**src/rtl/vsync_frame_decoder_if.sv**
```systemverilog
// Bundle between a VSYNC source and vsync_frame_decoder.
// Optional macro VSYNC_DEC_ERRCNT_EN adds the err_count signal.
//
// Signalling: there is no back-pressure. frame_start and err are strobes,
// valid only in the single clk cycle they are high; the sink must sample
// them every cycle. row is meaningful only while de is high. state is a
// debug view of the decoder FSM.
interface vsync_frame_decoder_if;
  logic       vsync_in;
  logic [6:0] row;
  logic       de;
  logic       frame_start;
  logic       locked;
  logic       err;
  logic [2:0] state;
`ifdef VSYNC_DEC_ERRCNT_EN
  logic [7:0] err_count;
`endif

  modport master (
    output vsync_in,
    input  row, de, frame_start, locked, err, state
`ifdef VSYNC_DEC_ERRCNT_EN
    , input err_count
`endif
  );

  modport slave (
    input  vsync_in,
    output row, de, frame_start, locked, err, state
`ifdef VSYNC_DEC_ERRCNT_EN
    , output err_count
`endif
  );
endinterface

```
**src/rtl/vsync_frame_decoder.sv**
```systemverilog
// Receive-side VSYNC decoder: measures pulse width and porch timing of an
// active-low VSYNC, regenerates row index / display-valid, reports lock and
// timing errors. Optional macro VSYNC_DEC_ERRCNT_EN adds a saturating
// 8-bit error counter (err_count).
module vsync_frame_decoder #(
  parameter int PULSE_CYC = 64000,
  parameter int BP_CYC    = 92800,
  parameter int ROW_CYC   = 16000,
  parameter int ROWS      = 96,
  parameter int FP_CYC    = 32000,
  parameter int TOL_CYC   = 16,
  parameter int LOCK_FRM  = 2
) (
  input  logic clk,
  input  logic reset,
  vsync_frame_decoder_if.slave bus
);

  localparam int CNT_W = 17;
  localparam int GW    = (LOCK_FRM < 2) ? 1 : $clog2(LOCK_FRM + 1);

  // Pulse width is cnt+1 at the rise, so the width bounds are shifted by one.
  localparam logic [CNT_W-1:0] W_MIN_CNT = CNT_W'(PULSE_CYC - TOL_CYC - 1);
  localparam logic [CNT_W-1:0] W_MAX_CNT = CNT_W'(PULSE_CYC + TOL_CYC - 1);
  localparam logic [CNT_W-1:0] PULSE_TO  = CNT_W'(PULSE_CYC + TOL_CYC);
  localparam logic [CNT_W-1:0] BP_LAST   = CNT_W'(BP_CYC - 1);
  localparam logic [CNT_W-1:0] ROW_LAST  = CNT_W'(ROW_CYC - 1);
  localparam logic [CNT_W-1:0] FP_MIN    = CNT_W'(FP_CYC - TOL_CYC);
  localparam logic [CNT_W-1:0] FP_MAX    = CNT_W'(FP_CYC + TOL_CYC);
  localparam logic [6:0]       ROW_FINAL = 7'(ROWS - 1);
  localparam logic [GW-1:0]    GOOD_MAX  = GW'(LOCK_FRM);

  typedef enum logic [2:0] {
    ST_SEARCH     = 3'd0,
    ST_PULSE      = 3'd1,
    ST_BACKPORCH  = 3'd2,
    ST_DISPLAY    = 3'd3,
    ST_FRONTPORCH = 3'd4
  } state_t;

  logic             sync1_q, sync2_q, sync3_q;
  logic             fall, rise;
  state_t           state_q, state_d;
  logic [CNT_W-1:0] cnt_q, cnt_d;
  logic [6:0]       row_q, row_d;
  logic             de_q, de_d;
  logic             fs_q, fs_d;
  logic             locked_q, locked_d;
  logic             err_q, err_d;
  logic [GW-1:0]    good_q, good_d;
  logic             good_frame;

  // Synchronize the pin; sync3_q holds the previous synchronized value for edge detect.
  // Idle level is high so reset does not fabricate a falling edge.
  always_ff @(posedge clk or posedge reset) begin
    if (reset) begin
      sync1_q <= 1'b1;
      sync2_q <= 1'b1;
      sync3_q <= 1'b1;
    end else begin
      sync1_q <= bus.vsync_in;
      sync2_q <= sync1_q;
      sync3_q <= sync2_q;
    end
  end

  assign fall = sync3_q & ~sync2_q;
  assign rise = ~sync3_q & sync2_q;

  // Next-state, counter, row and lock computation; an edge always wins over a timeout or advance.
  always_comb begin
    state_d    = state_q;
    cnt_d      = cnt_q + 1'b1;
    row_d      = row_q;
    fs_d       = 1'b0;
    err_d      = 1'b0;
    good_d     = good_q;
    good_frame = 1'b0;

    case (state_q)
      ST_SEARCH: begin
        cnt_d = '0;
        if (fall) state_d = ST_PULSE;
      end
      ST_PULSE: begin
        if (rise) begin
          if (cnt_q >= W_MIN_CNT && cnt_q <= W_MAX_CNT) begin
            state_d = ST_BACKPORCH;
          end else begin
            err_d   = 1'b1;
            state_d = ST_SEARCH;
          end
        end else if (cnt_q > PULSE_TO) begin
          err_d   = 1'b1;
          state_d = ST_SEARCH;
        end
      end
      ST_BACKPORCH: begin
        if (fall) begin
          err_d   = 1'b1;
          state_d = ST_PULSE;
        end else if (cnt_q == BP_LAST) begin
          fs_d    = 1'b1;
          state_d = ST_DISPLAY;
        end
      end
      ST_DISPLAY: begin
        if (fall) begin
          err_d   = 1'b1;
          state_d = ST_PULSE;
        end else if (cnt_q == ROW_LAST) begin
          cnt_d = '0;
          if (row_q == ROW_FINAL) state_d = ST_FRONTPORCH;
          else                    row_d   = row_q + 7'd1;
        end
      end
      ST_FRONTPORCH: begin
        if (fall) begin
          state_d = ST_PULSE;
          if (cnt_q >= FP_MIN && cnt_q <= FP_MAX) good_frame = 1'b1;
          else                                    err_d      = 1'b1;
        end else if (cnt_q > FP_MAX) begin
          err_d   = 1'b1;
          state_d = ST_SEARCH;
        end
      end
      default: begin
        cnt_d   = '0;
        state_d = ST_SEARCH;
      end
    endcase

    if (state_d != state_q)     cnt_d = '0;
    if (state_d != ST_DISPLAY)  row_d = '0;

    if (err_d)                                good_d = '0;
    else if (good_frame && good_q != GOOD_MAX) good_d = good_q + 1'b1;

    de_d     = (state_d == ST_DISPLAY);
    locked_d = (good_d == GOOD_MAX);
  end

  // State and registered outputs.
  always_ff @(posedge clk or posedge reset) begin
    if (reset) begin
      state_q  <= ST_SEARCH;
      cnt_q    <= '0;
      row_q    <= '0;
      de_q     <= 1'b0;
      fs_q     <= 1'b0;
      locked_q <= 1'b0;
      err_q    <= 1'b0;
      good_q   <= '0;
    end else begin
      state_q  <= state_d;
      cnt_q    <= cnt_d;
      row_q    <= row_d;
      de_q     <= de_d;
      fs_q     <= fs_d;
      locked_q <= locked_d;
      err_q    <= err_d;
      good_q   <= good_d;
    end
  end

  assign bus.row         = row_q;
  assign bus.de          = de_q;
  assign bus.frame_start = fs_q;
  assign bus.locked      = locked_q;
  assign bus.err         = err_q;
  assign bus.state       = state_q;

`ifdef VSYNC_DEC_ERRCNT_EN
  logic [7:0] errcnt_q, errcnt_d;

  // Saturating count of err pulses; lock has no effect on it.
  always_comb begin
    errcnt_d = errcnt_q;
    if (err_d && errcnt_q != 8'hFF) errcnt_d = errcnt_q + 8'd1;
  end

  // Error counter register.
  always_ff @(posedge clk or posedge reset) begin
    if (reset) errcnt_q <= '0;
    else       errcnt_q <= errcnt_d;
  end

  assign bus.err_count = errcnt_q;
`endif

endmodule
```
**src/flat_wrapper.sv**
```systemverilog
// flat-port wrapper written by rule: the top's interface ports become plain ports
module vsync_frame_decoder_flat 
#(
  parameter int PULSE_CYC = 64000,
  parameter int BP_CYC    = 92800,
  parameter int ROW_CYC   = 16000,
  parameter int ROWS      = 96,
  parameter int FP_CYC    = 32000,
  parameter int TOL_CYC   = 16,
  parameter int LOCK_FRM  = 2
)
  (clk, reset, bus_vsync_in, bus_row, bus_de, bus_frame_start, bus_locked, bus_err, bus_state);
  vsync_frame_decoder_if bus_i ();
  input  logic clk;
  input  logic reset;
  input wire logic [$bits(bus_i.vsync_in)-1:0] bus_vsync_in;
  output wire logic [$bits(bus_i.row)-1:0] bus_row;
  output wire logic [$bits(bus_i.de)-1:0] bus_de;
  output wire logic [$bits(bus_i.frame_start)-1:0] bus_frame_start;
  output wire logic [$bits(bus_i.locked)-1:0] bus_locked;
  output wire logic [$bits(bus_i.err)-1:0] bus_err;
  output wire logic [$bits(bus_i.state)-1:0] bus_state;
  assign bus_i.vsync_in = bus_vsync_in;
  assign bus_row = bus_i.row;
  assign bus_de = bus_i.de;
  assign bus_frame_start = bus_i.frame_start;
  assign bus_locked = bus_i.locked;
  assign bus_err = bus_i.err;
  assign bus_state = bus_i.state;
  vsync_frame_decoder #(.PULSE_CYC(PULSE_CYC), .BP_CYC(BP_CYC), .ROW_CYC(ROW_CYC), .ROWS(ROWS), .FP_CYC(FP_CYC), .TOL_CYC(TOL_CYC), .LOCK_FRM(LOCK_FRM)) u_core (.clk(clk), .reset(reset), .bus(bus_i));
endmodule
```
**config.mk**
```make
export PLATFORM = ihp-sg13g2
export DESIGN_NAME = vsync_frame_decoder_flat
export DESIGN_NICKNAME = d
export VERILOG_FILES = /design/src/rtl/vsync_frame_decoder_if.sv /design/src/rtl/vsync_frame_decoder.sv /design/src/flat_wrapper.sv
export SDC_FILE = /design/constraint.sdc
export NUM_CORES = 1
export LEC_CHECK = 0
export BUFFER_PORTS_ARGS = -buffer_cell sg13g2_buf_2
export CAP_MARGIN = 20
export CORE_UTILIZATION = 55
export DETAILED_ROUTE_END_ITERATION = 16
export GPL_ROUTABILITY_DRIVEN = 0
export HOLD_SLACK_MARGIN = 0.12
export PLACE_DENSITY = 0.73
export SETUP_SLACK_MARGIN = 0.02
export SYNTH_ARGS = -nofsm -noshare
export SYNTH_HDL_FRONTEND = slang
export SYNTH_SLANG_ARGS = --single-unit
```
**constraint.sdc**
```tcl
create_clock -name clk -period 3.75 [get_ports clk]
set_clock_uncertainty 0.1 [all_clocks]
set_input_delay 1.125 -clock clk [delete_from_list [all_inputs] [get_ports clk]]
set_output_delay 1.125 -clock clk [all_outputs]
set_load 0.1 [all_outputs]
```
==> flow_metrics.tcl, run 1 <==
set metrics [dict create \
    clock_latency_ns 0.23 \
    reg2reg_depth 7 \
    slew_headroom_pct 84.7 \
    switching_share_pct 17.1 \
    cp-end-kind "flop" \
    ys.warnings.count 1 \
    max_freq_ghz 0.483 \
    slowest_stage "nor4_2" \
    cts_max_path_buffers 2 \
    clk_transition_reported_paths_ns 0.04 \
    vias 1743 \
    postCtsSetupBuffers 0 \
    layout_min_cycle_time_ns 2.07 \
    hold_class "reg2reg" \
    grt_overflow 0 \
    antenna-diode-count 0 \
    tns_ns 0 \
    ioPinCount 17 \
    rsz0062_at_grt "false" \
    syn2layout_area_growth_pct 8.17 \
    synthFlopType "dfrbpq_1" \
    synth_area_leaders "dfrbpq_1, xnor2_1, xor2_1" \
    dp_hpwl_mm 4.64 \
    drv_fanout 0 \
    yosys.area.top_type "dfrbpq_1" \
    rows 21 \
    dr.pass1.iters 4 \
    drtAntennaViolNets 0 \
    synth_fp_nets 245 \
    crit_path_cell_trace "nand4_1 > nor4_2 > nand2_2 > a221oi_1 > a221oi_1 > buf_1 > nor2b_1" \
    die_h_microns 119 \
    drive_above_1_share_pct 11.2 \
    critPathLaunch "u_core.cnt_q[0]" \
    syn-instance-count 242 \
    yosysMostFrequentCell "dfrbpq_1" \
    htreeDepth 3 \
    vdd_drop_max_mv 1.25 \
    critPathLaunchType "flop" \
    seq_power_share_pct 69.5 \
    worst_pin_slew_ns 0.384 \
    track_usage_pct 6.62 \
    io_buffers 16 \
    core_sq_um 6630 \
    hold_viol 0 \
    fin_crit_sh_pct 55.2 \
    cts_buffers 9 \
    crit_path_end "u_core.cnt_q[0]" \
    ys_types 32 \
    reg2reg_to "u_core.cnt_q[0]" \
    ys_ff_latch 36 \
    regToRegStartpoint "u_core.cnt_q[0]" \
    initial_core_util_pct 58.3 \
    max_stage_delay_ns 0.42 \
    p_clk_share_pct 22.9 \
    ys_seq_area_share_pct 45.7 \
    crit_required_ns 3.76 \
    path_class "reg2reg" \
    tritoncts "done" \
    nets 278 \
    intPower_uw 640 \
    drtIter0Drc 81 \
    cp.arrival_ns 2.08 \
    synth.top_cell.area_share_pct 45.7 \
    viasPerCell 6.29 \
    clockRootBuffer "buf_4" \
    slew_viol_final 0 \
    fillers 352 \
    combPwrFrac_pct 7.6 \
    drc 0 \
    grt_max_degree 9 \
    cp_common_cell "a221oi_1" \
    status "finished, final reports clean" \
    die_w_microns 119 \
    grt_pass1_vias 1759 \
    ys_top_cells_by_count "dfrbpq_1, nand2_1, nor2_1" \
    syn_avg_cell_area_sq_um 16.0 \
    post-route-util_pct 63.0 \
    maxCapViolations 0 \
    nWellTaps 0 \
    power_density_nw_per_um2 185 \
    routedWlPerCell_microns 21.8 \
    grt_pass1_wl_mm 10.3 \
    setup_viol 0 \
    wl_mm 6.04 \
    antenna_found_initial 0 \
    leakage_uw 0.171 \
    syn-cell-area_sq_um 3860 \
    cp_max_fo 8 \
    dieArea_sq_um 14100 \
    reg2reg_slack_ns 1.68 \
    cts_sinks 36 \
    p_sw_uw 132 \
]
==> cell type report <==
| cell class | instances | area [sq um] | area share [%] |
|---|---|---|---|
| Clock buffer | 9 | 131 | 3.13 |
| Timing Repair Buffer | 33 | 278 | 6.64 |
| Clock inverter | 4 | 21.8 | 0.521 |
| Multi-Input combinational cell | 185 | 1930 | 46.2 |
| Inverter | 10 | 54.4 | 1.30 |
| Sequential cell | 36 | 1760 | 42.2 |
==> layer usage <==
metal	part of all wire (%)	GRT usage, %	vias to the layer above	routed length (microns)
Metal3	43	9.87	27	2600
Metal5	0	0	-	0
Metal4	2.0	0.403	0	120
Metal2	55	17.2	764	3320
Metal1	-	-	952	-
==> how the worst min path moves through the flow <==
stage / startpoint / to / cells past startpoint
after CTS: u_core.sync2_q / u_core.sync3_q / 0
after floorplan: u_core.sync1_q / u_core.sync2_q / 0
after global routing: u_core.sync2_q / u_core.sync3_q / 0
final: u_core.sync2_q / u_core.sync3_q / 0
after detailed placement: u_core.sync1_q / u_core.sync2_q / 0
after global placement: u_core.sync1_q / u_core.sync2_q / 0
==> stage by stage <==
step	hold slack (ns)	worst slack, ns	power (uW)	instances	cell area [sq um]
after CTS	0.151	1.67	777	277	4180
after global placement	0.0903	1.52	600	263	4010
after detailed placement	0.0910	1.50	600	263	4010
final	0.144	1.68	772	277	4180
after global routing	0.165	1.46	800	277	4180
after floorplan	0.0836	1.69	587	242	3860
==> layout by cell type (no fill, tap or decap), types with 3 or more instances in the layout <==
| cell | instances |
|---|---|
| o21ai_1 | 8 |
| a21oi_1 | 5 |
| or4_1 | 3 |
| buf_4 | 9 |
| nand2b_1 | 10 |
| dfrbpq_1 | 36 |
| a22oi_1 | 3 |
| and2_1 | 16 |
| buf_2 | 16 |
| nor4_1 | 10 |
| a21o_1 | 5 |
| nand3b_1 | 3 |
| and4_1 | 3 |
| xor2_1 | 11 |
| nor2b_1 | 5 |
| xnor2_1 | 12 |
| nor3_1 | 11 |
| inv_1 | 14 |
| a221oi_1 | 5 |
| nor2_1 | 17 |
| nand2_1 | 17 |
| nand4_1 | 14 |
| nand3_1 | 16 |
| buf_1 | 16 |
==> flip-flops by register name, indices dropped and copies added (netlist names) <==
signal	flops
u_core.bus.locked	1
u_core.sync2_q	1
u_core.bus.frame_start	1
u_core.bus.row	7
u_core.sync3_q	1
u_core.bus.de	1
u_core.bus.state	3
u_core.sync1_q	1
u_core.bus.err	1
u_core.good_q	2
u_core.cnt_q	17
==> cells by family after synthesis <==
| logic type | after synthesis | share of synthesized area, % |
|---|---|---|
| AOI/OAI and AO/OA | 27 | 7.79 |
| and+or+nand+nor | 135 | 33.5 |
| buffers and inverters | 21 | 4.37 |
| xor gates and xnor gates | 23 | 8.64 |
| DFF | 36 | 45.7 |
==> worst max-delay path: cells and delay by family, from the launching register on <==
kind,cells,cell delay [ns]
AO/OA/AOI/OAI,2,0.43
buffers and inverters,1,0.18
flip-flops,1,0.24
AND/OR/NAND/NOR,4,1.01
==> timing repair <==
item,4_1_cts,5_1_grt
resized for setup,0,0
hold endpoints to repair,1,0
hold buffers,1,0
==> power groups by stage <==
stage	clock network, uW	registers [uW]	logic, uW
3_3_place_gp	0	542	58.3
5_1_grt	198	537	64.8
3_5_place_dp	0	542	58.1
2_1_floorplan	0	552	35.5
4_1_cts	182	536	59.0
6_report	177	536	59.0
Note: power is estimated with default switching activity, not from simulation.
==> run 2, diff against run 1 <==
Settings changed: ABC_AREA set to 1.
Clock period 3.75 ns to 2.01 ns, I/O delays scaled along.
==> run 2 against run 1 <==
  * Routed wire length is 1.5% lower
  * Synthesized area is 4.2% lower
  * Flip-flop and latch count stayed put
  * Clock power is 88% higher
  * First-iteration DRC count is 4.9% higher
  * Register-to-register slack worse by 1.4 ns
  * Non-clock buffer count stayed put
==> flow_metrics.tcl, run 2 <==
set metrics [dict create \
    synth_fp_nets 263 \
    htreeDepth 3 \
    hold_class "reg2reg" \
    synth_area_leaders "dfrbpq_1, nor2_1, nand2_1" \
    path_class "reg2reg" \
    combPwrFrac_pct 8.1 \
    cts_sinks 36 \
    clockRootBuffer "buf_4" \
    tns_ns 0 \
    viasPerCell 5.70 \
    switching_share_pct 17.2 \
    regToRegStartpoint "u_core.cnt_q[2]" \
    p_sw_uw 248 \
    syn2layout_area_growth_pct 11.6 \
    grt_pass1_vias 1826 \
    slew_headroom_pct 87.2 \
    reg2reg_slack_ns 0.25 \
    cp-end-kind "flop" \
    antenna-diode-count 0 \
    yosys.area.top_type "dfrbpq_1" \
    layout_min_cycle_time_ns 1.76 \
    die_h_microns 117 \
    die_w_microns 117 \
    dr.pass1.iters 4 \
    layout_common_cells "inv_1, nor2_1, dfrbpq_1" \
    largest_reg_flops 17 \
    routedWlPerCell_microns 19.5 \
    post-route-util_pct 63.7 \
    synthFlopType "dfrbpq_1" \
    grt_pass1_wl_mm 10.1 \
    hp-start "u_core.sync2_q" \
    drc 0 \
    drv_fanout 0 \
    vias 1739 \
    p_clk_share_pct 23.1 \
    drtIter0Drc 85 \
    clk_transition_reported_paths_ns 0.04 \
    drive_above_1_share_pct 15.7 \
    reg2reg_depth 12 \
    worst_pin_slew_ns 0.320 \
    finalPower_uw 1440 \
    worstHoldPathCells 0 \
    rsz0062_at_grt "false" \
    rows 21 \
    initial_core_util_pct 57.1 \
    core_sq_um 6480 \
    intPower_uw 1190 \
    metal2_length_mm 3.20 \
    leakage_uw 0.158 \
    grt_overflow 0 \
    ys.warnings.count 1 \
    power_density_nw_per_um2 349 \
    synth.top_cell.area_share_pct 47.7 \
    cp_max_fo 6 \
    setup_viol 0 \
    dieArea_sq_um 13700 \
    drtAntennaViolNets 0 \
    final.setup.worst_slack_ns 0.253 \
    clock_latency_ns 0.22 \
    vdd_drop_max_mv 4.27 \
    ys_ff_latch 36 \
    status "finished, final reports clean" \
    grt_max_degree 9 \
    ys_seq_area_share_pct 47.7 \
    hold_ws_ns 0.121 \
    nets 306 \
    nWellTaps 0 \
    ioPinCount 17 \
    fin_crit_sh_pct 87.4 \
    ys_types 22 \
    place_ws_ns 0.109 \
    largest_register "u_core.cnt_q" \
    max_freq_ghz 0.569 \
    yosysMostFrequentCell "nor2_1" \
    syn-cell-area_sq_um 3700 \
    reg2reg_to "u_core.cnt_q[12]" \
    holdPathEnd "u_core.sync3_q" \
    crit_required_ns 2.02 \
    slew_viol_final 0 \
    cp.arrival_ns 1.76 \
    wl_metal4_microns 159 \
    io_buffers 16 \
    syn_avg_cell_area_sq_um 14.2 \
    critPathLaunchType "flop" \
    dp_hpwl_mm 4.52 \
    seq_power_share_pct 68.7 \
    hold_viol 0 \
    metal3_length_mm 2.59 \
    track_usage_pct 6.54 \
    cts_buffers 9 \
    syn-instance-count 260 \
    cts_max_path_buffers 2 \
    maxCapViolations 0 \
    antenna_found_initial 0 \
    tritoncts "done" \
    ys_top_cells_by_count "nor2_1, dfrbpq_1, inv_1" \
    wl_mm 5.95 \
]
[run 2: changes by cell type after synthesis, moves of 8 or more]
cell,change
nor2_1,+23
nand4_1,-12
xor2_1,-11
nor2b_1,+11
nand2_1,+15
nand2b_1,-8
nor2b_2,+12
nor4_1,-9
inv_1,+25
and2_1,-12
nor3_1,+8
[run 2: worst max path at each step]
stage,start,endpoint,cells after the start
after detailed placement,u_core.cnt_q[10],u_core.cnt_q[5],12
after CTS,u_core.cnt_q[10],u_core.cnt_q[2],13
after global routing,u_core.cnt_q[10],u_core.cnt_q[13],15
after floorplan,u_core.bus.state[0],u_core.cnt_q[0],9
after global placement,u_core.cnt_q[10],u_core.cnt_q[6],12
final,u_core.cnt_q[2],u_core.cnt_q[12],12
[run 2: final cells by class]
class	count	area, sq um
fill	375	2350
sequential	36	1760
multi-input combinational	188	1730
timing repair buffer	33	296
inverter	35	191
clock buffer	9	131
clock inverter	4	21.8
[run 2: worst max-delay path: stages, from the launching register on]
cell      delay [ns]
dfrbpq_1        0.21
inv_1           0.07
nor3_2          0.16
nand3_1         0.16
nor2_2          0.14
nand2_1         0.13
nor2b_2         0.12
nand4_1         0.16
nand3b_1        0.08
nor2_1          0.05
nand3_1         0.05
buf_1           0.15
nor2b_1         0.06
[run 2: what timing repair did]
item | 4_1_cts | 5_1_grt
setup endpoints to repair | 0 | 16
hold buffers | 1 | 0
resized for setup | 0 | 1
setup buffers | 0 | 4
endpoints found under the hold margin | 1 | 0
[run 2: kinds of logic (layout without fill, tap and decap cells)]
kind of cell / count (synthesis) / count (layout) / share of synthesized area [%]
AO/OA/AOI/OAI: 15 / 15 / 3.68
buffers and inverters: 36 / 81 / 5.79
AND/OR/NAND/NOR: 160 / 160 / 37.8
flip-flops: 36 / 36 / 47.7
XOR/XNOR: 13 / 13 / 5.10
[run 2: power by group through the flow]
stage               Combinational [uW]  Sequential, uW  Clock [uW]
finish                             117             990         333
global route                       128             990         373
CTS                                114             989         342
detailed placement                 113            1000           0
global placement                   111            1000           0
floorplan                         72.7            1020           0
[run 2: per-stage QoR]
step,area (sq um),instances
2_1_floorplan,3700,260
3_3_place_gp,3920,287
3_5_place_dp,3920,287
4_1_cts,4090,301
5_1_grt,4130,305
6_report,4130,305
[run 2: per-layer routing]
| layer | GRT usage, % | up-vias | share of wire, % |
|---|---|---|---|
| Metal5 | 0 | - | 0 |
| Metal4 | 0 | 0 | 2.7 |
| Metal3 | 10.4 | 32 | 44 |
| Metal2 | 16.5 | 765 | 54 |
| Metal1 | - | 942 | - |
==> run 3, diff against run 2 <==
Settings changed: PLACE_DENSITY 0.73 to not set, PLACE_DENSITY_LB_ADDON set to 0.3.
==> run 3 against run 2 <==
  * Routed wire length decreased by 4.0%
  * Clock power is essentially flat
  * Highest routed layer unchanged
  * Largest power group unchanged
  * Count of clock-buffer cells in the layout unchanged
  * Final cell count fell by 0.66%
  * Die area unchanged
==> flow_metrics.tcl, run 3 (synthesized netlist as in run 2, its figures left out) <==
set metrics [dict create \
    antenna-diode-count 0 \
    dieArea_sq_um 13700 \
    io_buffers 16 \
    die_w_microns 117 \
    nWellTaps 0 \
    ioPinCount 17 \
    hold_ws_ns 0.125 \
    cp_max_fo 5 \
    maxCapViolations 0 \
    setup_viol 0 \
    viasPerCell 5.56 \
    metal3_length_mm 2.42 \
    path_class "reg2reg" \
    max_stage_delay_ns 0.19 \
    cts_sinks 36 \
    status "finished, final reports clean" \
    seq_area_sq_um 1760 \
    fillers 348 \
    mostFrequentLayoutCell "nor2_1" \
    drive_above_1_share_pct 15.2 \
    max_freq_ghz 0.559 \
    cts_max_path_buffers 2 \
    core_sq_um 6480 \
    clockRootBuffer "buf_4" \
    crit_required_ns 2.01 \
    initial_core_util_pct 57.1 \
    wl_mm 5.71 \
    power_density_nw_per_um2 350 \
    grt_pass1_vias 1716 \
    antenna_found_initial 0 \
    leakage_uw 0.164 \
    rsz0062_at_grt "false" \
    largest_reg_flops 17 \
    drv_fanout 0 \
    htreeDepth 3 \
    vdd_drop_max_mv 2.28 \
    grt_overflow 0 \
    cp-end-kind "flop" \
    dp_hpwl_mm 4.52 \
    critPathLaunchType "flop" \
    track_usage_pct 6.22 \
    drtIter0Drc 71 \
    tns_ns 0 \
    rows 21 \
    hold_class "reg2reg" \
    crit_path_cell_trace "nand2_2 > nor3_2 > buf_1 > nand2_1 > nor2_1 > nand3_1 > nor2_1 > nand3_1 > inv_1 > nand2_1 > xnor2_1 > nor2b_1" \
    nets 304 \
    slew_headroom_pct 86.0 \
    largest_register "u_core.cnt_q" \
    drtAntennaViolNets 0 \
    fin_crit_sh_pct 89.0 \
    slowest_stage "dfrbpq_1" \
    layout_min_cycle_time_ns 1.79 \
    drc 0 \
    wl_metal4_microns 122 \
    grt_pass1_wl_mm 9.58 \
    vias 1685 \
    dr.pass1.iters 4 \
    clock_latency_ns 0.22 \
    cp.arrival_ns 1.79 \
    routedWlPerCell_microns 18.8 \
    worst_pin_slew_ns 0.352 \
    clk_transition_reported_paths_ns 0.04 \
    layout_common_cells "nor2_1, inv_1, dfrbpq_1" \
    hold_viol 0 \
    multi_input_area_sq_um 1720 \
    grt_max_degree 9 \
    slew_viol_final 0 \
    syn2layout_area_growth_pct 11.1 \
    cts_buffers 9 \
    die_h_microns 117 \
    metal2_length_mm 3.16 \
    tritoncts "done" \
]
run 3: layout make-up:
class	count	area share (%)
Timing Repair Buffer	31	6.88
Sequential cell	36	42.9
Inverter	35	4.63
Clock buffer	9	3.18
Clock inverter	4	0.530
Multi-Input combinational cell	188	41.9
run 3: final timing paths:
check                      cells after the start  slack (ns)          endpoint            start
max in group asynchronous                      4        0.82   u_core.cnt_q[1]            reset
min in group asynchronous                      2        0.62  u_core.cnt_q[16]            reset
hold reg to reg                                0        0.13    u_core.sync3_q   u_core.sync2_q
setup reg to reg                              12        0.22  u_core.cnt_q[16]  u_core.cnt_q[0]
hold / removal                                 0        0.13    u_core.sync3_q   u_core.sync2_q
setup / recovery                              12        0.22  u_core.cnt_q[16]  u_core.cnt_q[0]
run 3: per-stage QoR:
| step | std cells | total power (uW) | instance area, sq um | utilization (%) | setup WS [ns] |
|---|---|---|---|---|---|
| 2_1_floorplan | 260 | 1090 | 3700 | - | 0.265 |
| 3_3_place_gp | 284 | 1110 | 3900 | 60.3 | 0.163 |
| 3_5_place_dp | 284 | 1110 | 3900 | 60.3 | 0.165 |
| 4_1_cts | 298 | 1440 | 4070 | 62.9 | 0.145 |
| 5_1_grt | 303 | 1490 | 4110 | 63.5 | 0.0495 |
| 6_report | 303 | 1440 | 4110 | 63.5 | 0.220 |
run 3: report_power, final:
part,internal (uW),total (uW),switching (uW)
Sequential,982,990,7.60
Clock,170,331,161
Combinational,37.8,116,78.2
run 3: critical path, delay by kind of cell (launching register included):
| family | cells | cell delay, ns |
|---|---|---|
| and+or+nand+nor | 9 | 1.06 |
| buffers and inverters | 2 | 0.23 |
| DFF | 1 | 0.19 |
| xor gates and xnor gates | 1 | 0.09 |
run 3: metal layers:
layer   global-route usage [%]  vias to the layer above  share of wire [%]
Metal4                       0                        0                2.1
Metal3                    9.35                       21                 42
Metal5                       0                        -                  0
Metal2                    16.4                      725                 55
Metal1                       -                      939                  -
run 3: timing repair:
action,in CTS,in global routing
gates resized for setup,0,2
hold buffers,1,0
endpoints found under the hold margin,1,0
setup endpoints to repair,0,17
setup buffers,0,5
